<file path="src/rtl/serial_sub_pkg.sv">
// serial_sub_pkg: shared FSM state encoding and default operand width for serial_subtractor.
//   DEFAULT_WIDTH : default WIDTH parameter of serial_subtractor
//   state_t       : ST_IDLE / ST_SHIFT / ST_DONE
package serial_sub_pkg;

    localparam int DEFAULT_WIDTH = 8;

    typedef enum logic [1:0] {
        ST_IDLE  = 2'd0,
        ST_SHIFT = 2'd1,
        ST_DONE  = 2'd2
    } state_t;

endpackage

</file>
<file path="src/rtl/serial_subtractor_fullsubtractor.sv">
// fullsubtractor: single-bit combinational subtract cell, d = a - b - b_in.
//   a, b  : operand bits
//   b_in  : incoming borrow
//   d     : difference bit
//   b_out : outgoing borrow
module fullsubtractor (
    input  logic a,
    input  logic b,
    input  logic b_in,
    output logic d,
    output logic b_out
);

    assign d     = a ^ b ^ b_in;
    assign b_out = (~a & b) | (~(a ^ b) & b_in);

endmodule

</file>
<file path="src/rtl/serial_subtractor.sv">
// serial_subtractor: bit-serial a - b, LSB first, one bit per clock behind a start/busy/done handshake.
//   clk, rst   : clock, synchronous active-high reset
//   start      : request; a and b are sampled when it is accepted (IDLE or DONE)
//   a, b       : minuend, subtrahend
//   busy       : high while bits are being shifted
//   done       : one-cycle pulse when diff/borrow_out become valid
//   diff       : a - b modulo 2^WIDTH, held until the next result
//   borrow_out : final borrow (a < b unsigned)
//   ovf        : signed overflow, only when SERIAL_SUB_OVF_EN is defined
module serial_subtractor
    import serial_sub_pkg::*;
#(
    parameter int WIDTH = DEFAULT_WIDTH
) (
    input  logic             clk,
    input  logic             rst,
    input  logic             start,
    input  logic [WIDTH-1:0] a,
    input  logic [WIDTH-1:0] b,
    output logic             busy,
    output logic             done,
    output logic [WIDTH-1:0] diff,
    output logic             borrow_out
`ifdef SERIAL_SUB_OVF_EN
    ,
    output logic             ovf
`endif
);

    localparam int CW = $clog2(WIDTH);

    state_t           state, state_nx;
    logic [WIDTH-1:0] a_sr, b_sr, res_nx;
    logic [WIDTH-2:0] r_sr;
    logic [CW-1:0]    cnt;
    logic             borrow, d, bo, last, accept;

    fullsubtractor u_fs (
        .a    (a_sr[0]),
        .b    (b_sr[0]),
        .b_in (borrow),
        .d    (d),
        .b_out(bo)
    );

    // Partial result with the current bit entered at the MSB; after the
    // final bit this is the complete difference.
    assign res_nx = {d, r_sr};
    assign last   = cnt == CW'(WIDTH - 1);

    always_comb begin
        accept   = start && (state != ST_SHIFT);
        busy     = state == ST_SHIFT;
        done     = state == ST_DONE;
        state_nx = accept ? ST_SHIFT : (state == ST_SHIFT) ? (last ? ST_DONE : ST_SHIFT) : ST_IDLE;
    end

    always_ff @(posedge clk) begin
        if (rst) state <= ST_IDLE;
        else     state <= state_nx;
    end

`ifdef SERIAL_SUB_OVF_EN
    logic a_msb, b_msb;

    always_ff @(posedge clk) begin
        if (rst) begin
            a_msb <= 1'b0;
            b_msb <= 1'b0;
            ovf   <= 1'b0;
        end else if (accept) begin
            a_msb <= a[WIDTH-1];
            b_msb <= b[WIDTH-1];
        end else if (state == ST_SHIFT && last) begin
            // d is the result MSB on the final shift
            ovf <= (a_msb ^ b_msb) & (a_msb ^ d);
        end
    end
`endif

    always_ff @(posedge clk) begin
        if (rst) begin
            a_sr       <= '0;
            b_sr       <= '0;
            r_sr       <= '0;
            cnt        <= '0;
            borrow     <= 1'b0;
            diff       <= '0;
            borrow_out <= 1'b0;
        end else if (accept) begin
            a_sr   <= a;
            b_sr   <= b;
            r_sr   <= '0;
            cnt    <= '0;
            borrow <= 1'b0;
        end else if (state == ST_SHIFT) begin
            a_sr   <= a_sr >> 1;
            b_sr   <= b_sr >> 1;
            r_sr   <= res_nx[WIDTH-1:1];
            borrow <= bo;
            cnt    <= cnt + CW'(1);
            if (last) begin
                diff       <= res_nx;
                borrow_out <= bo;
            end
        end
    end

endmodule

</file>
<file path="config.mk">
export PLATFORM = ihp-sg13g2
export DESIGN_NAME = serial_subtractor
export DESIGN_NICKNAME = d
export VERILOG_FILES = /design/src/rtl/serial_sub_pkg.sv /design/src/rtl/serial_subtractor_fullsubtractor.sv /design/src/rtl/serial_subtractor.sv
export SDC_FILE = /design/constraint.sdc
export NUM_CORES = 1
export LEC_CHECK = 0
export BUFFER_PORTS_ARGS = -buffer_cell sg13g2_buf_4
export CORE_MARGIN = 18
export CORE_UTILIZATION = 55
export DETAILED_ROUTE_END_ITERATION = 7
export PLACE_DENSITY = 0.92
export RECOVER_POWER = 25
export SLEW_MARGIN = 5
export SYNTH_ARGS = -nofsm -noshare
export SYNTH_HDL_FRONTEND = slang
export SYNTH_SLANG_ARGS = --single-unit
</file>
<file path="constraint.sdc">
create_clock -name clk -period 1.1 [get_ports clk]
set_input_delay 0.055 -clock clk [delete_from_list [all_inputs] [get_ports clk]]
set_output_delay 0.055 -clock clk [all_outputs]
set_load 0.05 [all_outputs]
</file>
==> results_dict.tcl, run 1 <==
set metrics [dict create \
    clock_tree.root_cell "buf_4" \
    status "finished, final reports clean" \
    grt-ovfl-total 0 \
    dp_cells 249 \
    grt_pass1_wl_um 8900 \
    rsz0062_at_grt "no" \
    grt_max_degree 9 \
    ys_types 24 \
    ys_seq_area_frac 0.567 \
    reg2reg_depth 5 \
    ctsLongestPathBuffers 2 \
    start_kind "flip-flop" \
    synthTopCellsByCount "38 x dfrbpq_1, 32 x nor2_1, 16 x nand2_1, 16 x nor3_1, 14 x mux2_1" \
    path_max_fanout 8 \
    grt.total_usage 0.0648 \
    fanout_violations 0 \
    slowest_delay_ns 0.18 \
    power_density_mw_per_mm2 679 \
    skew_ns 0.00307 \
    antenna_found_initial 0 \
    initial_core_util 0.565 \
    cp_common_cell "buf_1" \
    multi_input_area_sq_mm 0.00126 \
    antenna_left 0 \
    cts_tree "built" \
    grt_pass1_vias 1446 \
    final_cells 265 \
    vias 1380 \
    whs_path_depth 3 \
    numPortBuffers 29 \
    hp-class "primary input to flip-flop" \
    r2r_slack_ns 0.10 \
    die_w_um 113 \
    die_area_sq_mm 0.0128 \
    drc 0 \
    cts_max_level 3 \
    fin_nets 284 \
    ioPinCount 30 \
    cts_buffers 9 \
    yosysTopAreaCell "dfrbpq_1" \
    path_clk_slew_ns 0.04 \
    final.fill_count 273 \
    hold_viol 0 \
    syn_area_per_cell_sq_um 18.3 \
    hpwl_um 4060 \
    cp_cell_sequence "nand2b_1 > buf_1 > a21o_1 > buf_1 > a21oi_1" \
    drive_gt1_frac 0.128 \
    cp.required_ns 1.19 \
    drt_iter0_markers 60 \
    synth_top_area_share 0.567 \
    final_max_slew_viol_count 0 \
    syn_inst 179 \
    period_needed_ns 0.997 \
    gp_congestion 0.476 \
    crit_slowest_cell "dfrbpq_1" \
    cts_sinks 38 \
    antenna_cells 0 \
    crit_path_end_kind "flip-flop" \
    dr.pass1.iters 4 \
    route.detailed.wl_per_inst_um 20.2 \
    tap_cells 0 \
    synthToLayoutAreaGrowth_pct 24.5 \
    vdd_drop_max_uv 4770 \
    utilization 0.703 \
    synth_seq_cells 38 \
    setup_viol 0 \
    whs_ns 0.0178 \
    cp_data_arrival_time_ns 1.09 \
    synth_area_leaders "dfrbpq_1 57%, mux2_1 7.7%, nor2_1 7.1%, nor3_1 4.4%, a21o_1 3.9%" \
    maxCapViolCount 0 \
    fmax_ghz 1.00 \
    leakagePower_nw 130 \
    syn_area_sq_mm 0.00328 \
    period_share 0.906 \
    vias_per_cell 5.21 \
    synth.most_common_cell "dfrbpq_1" \
    rows 20 \
    seq_area_sq_mm 0.00186 \
    worst_slew_pin_slew_ns 0.222 \
    wirelength_um 5350 \
    slew_headroom 0.912 \
    clk_latency_ns 0.22 \
    die_y_um 113 \
    ys.flop_type "dfrbpq_1" \
    setup_tns_ns 0 \
    core_area_sq_mm 0.00581 \
    yosys_warnings 1 \
    timing_worst_setup_path_type "flip-flop to flip-flop" \
]
[logic make-up after synthesis]
family | count (synthesis) | share of synthesized area
compound gates | 24 | 0.0796
simple gates | 83 | 0.206
mux | 14 | 0.0774
xor+xnor | 5 | 0.0221
other cells | 1 | 0.00221
buf+inv | 14 | 0.0448
flops | 38 | 0.567
[through the flow]
stage,power (W),setup slack [ns],instance area (sq um)
after floorplan,0.00212,0.249,3550
after global placement,0.00218,0.128,3960
after detailed placement,0.00218,0.0382,3960
after CTS,0.00279,0.0573,4140
after global routing,0.00288,0.00679,4080
final,0.00278,0.103,4080
[sequential cells by signal, indices dropped and copies added (netlist names)]
register,flops
borrow,1
cnt,3
state,2
borrow_out,1
diff,8
b_sr,8
a_sr,8
r_sr,7
[area by class of cell]
cell class                 count  share of cell area
sequential                    38               0.456
multi-input combinational    126               0.310
timing repair buffer          49               0.128
tie                           38              0.0675
clock buffer                   9              0.0320
inverter                       3             0.00444
clock inverter                 2             0.00267
[worst paths after layout]
check	startpoint	endpoint
hold / removal	a[7]	a_sr[7]
hold reg to reg	r_sr[3]	r_sr[2]
setup reg to reg	state[1]	r_sr[0]
setup / recovery	state[1]	r_sr[0]
[worst max-delay path: cells and delay by family, from the launching register on]
family | cells | cell delay, ns
compound gates | 2 | 0.27
buf+inv | 2 | 0.28
flops | 1 | 0.18
simple gates | 1 | 0.14
[per-layer routing]
layer / wire, um / track usage
Metal5: 0 / 0
Metal4: 104 / 0
Metal3: 2230 / 0.100
Metal2: 3020 / 0.167
[where the power goes]
group	internal [W]	switching, W	total (W)
Combinational	0.000107	0.000113	0.000219
Sequential	0.00193	0.0000232	0.00195
Clock	0.000305	0.000297	0.000602
[layout by cell type (no fill, tap or decap), types with 3 or more instances in the layout]
master / synthesis / routed
nor2_1: 32 / 32
buf_4: 2 / 28
a21o_1: 10 / 10
inv_1: 3 / 4
buf_1: 5 / 26
tiehi: 1 / 38
dfrbpq_1: 38 / 38
xnor2_1: 3 / 3
nor3_1: 16 / 16
a21oi_1: 10 / 10
and2_1: 8 / 8
nand2_1: 16 / 16
nor2b_1: 5 / 5
mux2_1: 14 / 14
[what timing repair did]
item,4_1_cts,5_1_grt
gates resized for setup,1,2
hold buffers,1,0
setup buffers,2,2
setup endpoints to repair,1,7
hold endpoints to repair,4,0
pin swaps,0,1
(Power assumes the default switching activity.)
==> run 2: changes to the inputs <==
- CORE_ASPECT_RATIO: not set -> 1.1
==> run 2 against run 1 <==
Sequential share of layout area is 0.47 points higher. Design area is 1.0% lower. Via count is 2.5% lower. Die area hardly changed. Global-route usage is 0.22 points lower. First-iteration DRC count is 10% higher. Core utilization is 0.54 points lower. Count of clock-buffer cells in the layout stayed put. Total power is 0.17% higher. Hold slack worse by 0.0064 ns.
==> results_dict.tcl, run 2 (synthesized netlist as in run 1, its figures left out) <==
set metrics [dict create \
    die_w_um 110 \
    grt_max_degree 9 \
    status "finished, final reports clean" \
    setup_slack_ns 0.0873 \
    whs_ns 0.0114 \
    p_int_w 0.00234 \
    hpwl_um 4240 \
    route.detailed.wl_per_inst_um 20.5 \
    crit-reg2reg-launch "state[1]" \
    vias 1346 \
    place_ws_ns 0.0109 \
    grt-ovfl-total 0 \
    leakagePower_nw 130 \
    cp_data_arrival_time_ns 0.96 \
    reg2reg_depth 6 \
    die_area_sq_mm 0.0128 \
    utilization 0.698 \
    maxCapViolCount 0 \
    ioPinCount 30 \
    whs_path_depth 2 \
    clock_tree.root_cell "buf_4" \
    tap_cells 0 \
    worst_slew_pin_slew_ns 0.226 \
    period_needed_ns 1.01 \
    vias_per_cell 5.18 \
    hold_end "state[1]" \
    ctsLongestPathBuffers 2 \
    cts_buffers 9 \
    skew_ns 0.00380 \
    rows 21 \
    drc 0 \
    clk_latency_ns 0.22 \
    drive_gt1_frac 0.150 \
    reg_top3 "a_sr (8), b_sr (8), diff (8)" \
    crit_path_end_kind "output pin" \
    path_clk_slew_ns 0.04 \
    grt.busiest_layer "Metal2" \
    metal2_usage 0.183 \
    vdd_drop_max_uv 8870 \
    core_area_sq_mm 0.00579 \
    ctsHoldBuffers 0 \
    initial_core_util 0.566 \
    swShare 0.158 \
    multi_input_area_sq_mm 0.00127 \
    period_share 0.921 \
    pwr-share-comb 0.078 \
    seq_area_sq_mm 0.00186 \
    gp_congestion 0.488 \
    final_max_slew_viol_count 0 \
    start_kind "flip-flop" \
    path_max_fanout 8 \
    antenna_left 0 \
    cts_sinks 38 \
    antenna_found_initial 0 \
    cts_tree "built" \
    grt_pass1_wl_um 8880 \
    grt_use_metal4 0 \
    fanout_violations 0 \
    grt.total_usage 0.0626 \
    timing_worst_setup_path_type "flip-flop to output pin" \
    reg2reg_to "b_sr[4]" \
    cp.required_ns 1.04 \
    p_clk_frac 0.218 \
    fmax_ghz 0.987 \
    wirelength_um 5320 \
    seqPwrFrac 0.703 \
    drt_iter0_markers 66 \
    postCtsSetupRepairBufs 0 \
    final_cell_mix "38 x dfrbpq_1, 38 x tiehi, 32 x nor2_1" \
    p_switching_w 0.000439 \
    setup_viol 0 \
    hold_viol 0 \
    use_metal3 0.0811 \
    hp-class "primary input to flip-flop" \
    die_y_um 117 \
    power_density_mw_per_mm2 688 \
    antenna_cells 0 \
    grt_pass1_vias 1396 \
    synthToLayoutAreaGrowth_pct 23.2 \
    final.fill_count 276 \
    slew_headroom 0.910 \
    cts_max_level 3 \
    r2r_slack_ns 0.12 \
    min_from "rst" \
    fin_nets 279 \
    numPortBuffers 29 \
    cts_resized 2 \
    dr.pass1.iters 4 \
]
==> run 2: critical path: stages (launching register included) <==
cell and delay (ns):
dfrbpq_1 0.18, nand2b_2 0.15, inv_1 0.11, buf_2 0.15, buf_4 0.15
==> run 2: worst max path at each step <==
stage	end	slack [ns]	cells past startpoint	startpoint
3_3_place_gp	a_sr[5]	0.08	6	state[1]
6_report	busy	0.09	4	state[1]
5_1_grt	busy	-0.0007	4	state[1]
2_1_floorplan	r_sr[6]	0.25	7	state[1]
4_1_cts	busy	0.02	4	state[1]
3_5_place_dp	b_sr[2]	0.01	6	state[1]
==> run 2: routing by layer <==
metal / routed length (um) / share of wire / up-vias
Metal5: 0 / 0 / -
Metal4: 109 / 0.020 / 0
Metal3: 1990 / 0.37 / 21
Metal2: 3220 / 0.61 / 580
Metal1: - / - / 745
==> run 2: layout make-up <==
| type | instances | share of cell area |
|---|---|---|
| Sequential cell | 38 | 0.461 |
| Multi-Input combinational cell | 126 | 0.314 |
| Timing Repair Buffer | 44 | 0.118 |
| Tie cell | 38 | 0.0682 |
| Clock buffer | 9 | 0.0323 |
| Inverter | 3 | 0.00404 |
| Clock inverter | 2 | 0.00269 |
==> run 2: through the flow <==
step / setup TNS, ns / total power [W] / cell area, sq um / instances
after global placement: 0 / 0.00218 / 3960 / 249
final: 0 / 0.00278 / 4040 / 260
after CTS: 0 / 0.00279 / 4100 / 260
after global routing: -0.000659 / 0.00287 / 4040 / 260
after detailed placement: 0 / 0.00219 / 3960 / 249
after floorplan: 0 / 0.00212 / 3550 / 216
==> run 2: power groups by stage <==
stage / Sequential [W] / Clock (W) / Combinational [W]
after floorplan: 0.00197 / 0 / 0.000154
after global placement: 0.00197 / 0 / 0.000203
after detailed placement: 0.00198 / 0 / 0.000211
after CTS: 0.00196 / 0.000618 / 0.000214
after global routing: 0.00196 / 0.000670 / 0.000240
final: 0.00196 / 0.000607 / 0.000217
==> run 3: changes to the inputs <==
- CELL_PAD_IN_SITES_DETAIL_PLACEMENT: not set -> 1
- CELL_PAD_IN_SITES_GLOBAL_PLACEMENT: not set -> 2
- CORE_UTILIZATION: 55 -> 38
==> run 3 against run 2 <==
Hold slack improved by 0.034 ns. Sequential power about the same. Sequential share of layout area is 0.43 points lower. Maximum frequency rose by 1.5%. Critical endpoint unchanged. Wire length grew 7.6%. Design area up 0.94%. Total power up 0.26%.
==> results_dict.tcl, run 3 (synthesized netlist as in run 1, its figures left out) <==
set metrics [dict create \
    ctsLongestPathBuffers 2 \
    die_y_um 133 \
    slew_headroom 0.904 \
    core_area_sq_mm 0.00835 \
    cts_tree "built" \
    period_share 0.907 \
    hp-class "primary input to flip-flop" \
    numPortBuffers 29 \
    hold_viol 0 \
    dp_cells 250 \
    period_needed_ns 0.998 \
    ioPinCount 30 \
    rsz0062_at_grt "no" \
    gp_congestion 0.483 \
    leakagePower_nw 258 \
    utilization 0.489 \
    tap_cells 0 \
    final_max_slew_viol_count 0 \
    power_density_mw_per_mm2 683 \
    rows 25 \
    skew_ns 0.00391 \
    cp_cell_sequence "nand2b_2 > inv_2 > buf_2 > buf_4" \
    drt_iter0_markers 75 \
    vias 1317 \
    path_max_fanout 8 \
    fin_nets 283 \
    initial_core_util 0.393 \
    antenna_cells 0 \
    status "finished, final reports clean" \
    route.detailed.wl_per_inst_um 21.7 \
    cts_max_level 3 \
    vdd_drop_max_uv 7550 \
    drc 0 \
    fanout_violations 0 \
    maxCapViolCount 0 \
    crit_buf_inv 3 \
    path_clk_slew_ns 0.04 \
    setup_viol 0 \
    drive_gt1_frac 0.136 \
    cp_data_arrival_time_ns 0.94 \
    crit_slowest_cell "dfrbpq_1" \
    grt-ovfl-total 0 \
    vias_per_cell 4.99 \
    start_kind "flip-flop" \
    cp.required_ns 1.04 \
    final_cell_mix "38 x dfrbpq_1, 38 x tiehi, 32 x nor2_1" \
    wirelength_um 5730 \
    antenna_left 0 \
    cp_top_family "buffers and inverters" \
    grt.total_usage 0.0521 \
    clk_latency_ns 0.22 \
    grt_pass1_wl_um 9380 \
    slowest_delay_ns 0.18 \
    setup_tns_ns 0 \
    final_cells 264 \
    grt_pass1_vias 1486 \
    reg_top3 "a_sr (8), b_sr (8), diff (8)" \
    antenna_found_initial 0 \
    clock_tree.root_cell "buf_4" \
    worst_slew_pin_slew_ns 0.240 \
    p_total_w 0.00279 \
    fmax_ghz 1.00 \
    cts_buffers 9 \
    grt_max_degree 9 \
    hpwl_um 4430 \
    timing_worst_setup_path_type "flip-flop to output pin" \
    dr.pass1.iters 4 \
    die_w_um 125 \
    synthToLayoutAreaGrowth_pct 24.4 \
    die_area_sq_mm 0.0166 \
    crit_path_end_kind "output pin" \
    cts_sinks 38 \
]
## run 3: path summary, 6_finish.rpt
kind,to,from,cells past startpoint,slack (ns)
max,busy,state[1],4,0.10
min,b_sr[7],b[7],3,0.05
max reg2reg,b_sr[1],state[1],6,0.12
min reg2reg,r_sr[0],r_sr[0],2,0.30
## run 3: per-layer routing
metal,routed length (um),up-vias,global-route usage
Metal1,-,754,-
Metal2,3340,558,0.141
Metal3,2340,5,0.0751
Metal4,45,0,0.00143
Metal5,0,-,0
## run 3: what timing repair did
item | 4_1_cts | 5_1_grt
setup endpoints to repair | 1 | 22
hold buffers | 0 | 1
setup buffers | 0 | 2
endpoints found under the hold margin | 0 | 1
resized for setup | 1 | 1
pin swaps | 0 | 1
## run 3: where the power goes
part | internal [W] | total [W] | switching [W]
Sequential | 0.00193 | 0.00195 | 0.0000235
Combinational | 0.000109 | 0.000221 | 0.000113
Clock | 0.000305 | 0.000612 | 0.000307
Total | 0.00234 | 0.00279 | 0.000443
## run 3: worst min-delay path: cells and delay by family
kind,cells,cell delay [ns]
and+or+nand+nor,1,0.04
buffers and inverters,1,0.06
AOI/OAI and AO/OA,1,0.09
## run 3: through the flow
stage | setup slack [ns] | hold slack, ns | area, sq um
2_1_floorplan | 0.249 | 0.182 | 3550
3_3_place_gp | 0.0870 | 0.240 | 3970
3_5_place_dp | 0.00840 | 0.249 | 3970
4_1_cts | 0.0173 | 0.00983 | 4120
5_1_grt | 0.000826 | 0.0256 | 4080
6_report | 0.102 | 0.0456 | 4080
## run 3: layout make-up
cell class,instances,area [sq um]
flip-flops and latches,38,1860
repair buffers,48,513
inverters,3,18.1
clock buffers,9,131
fillers,588,4270
multi-input cells,126,1270
clock inverters,2,10.9
tie cells,38,276
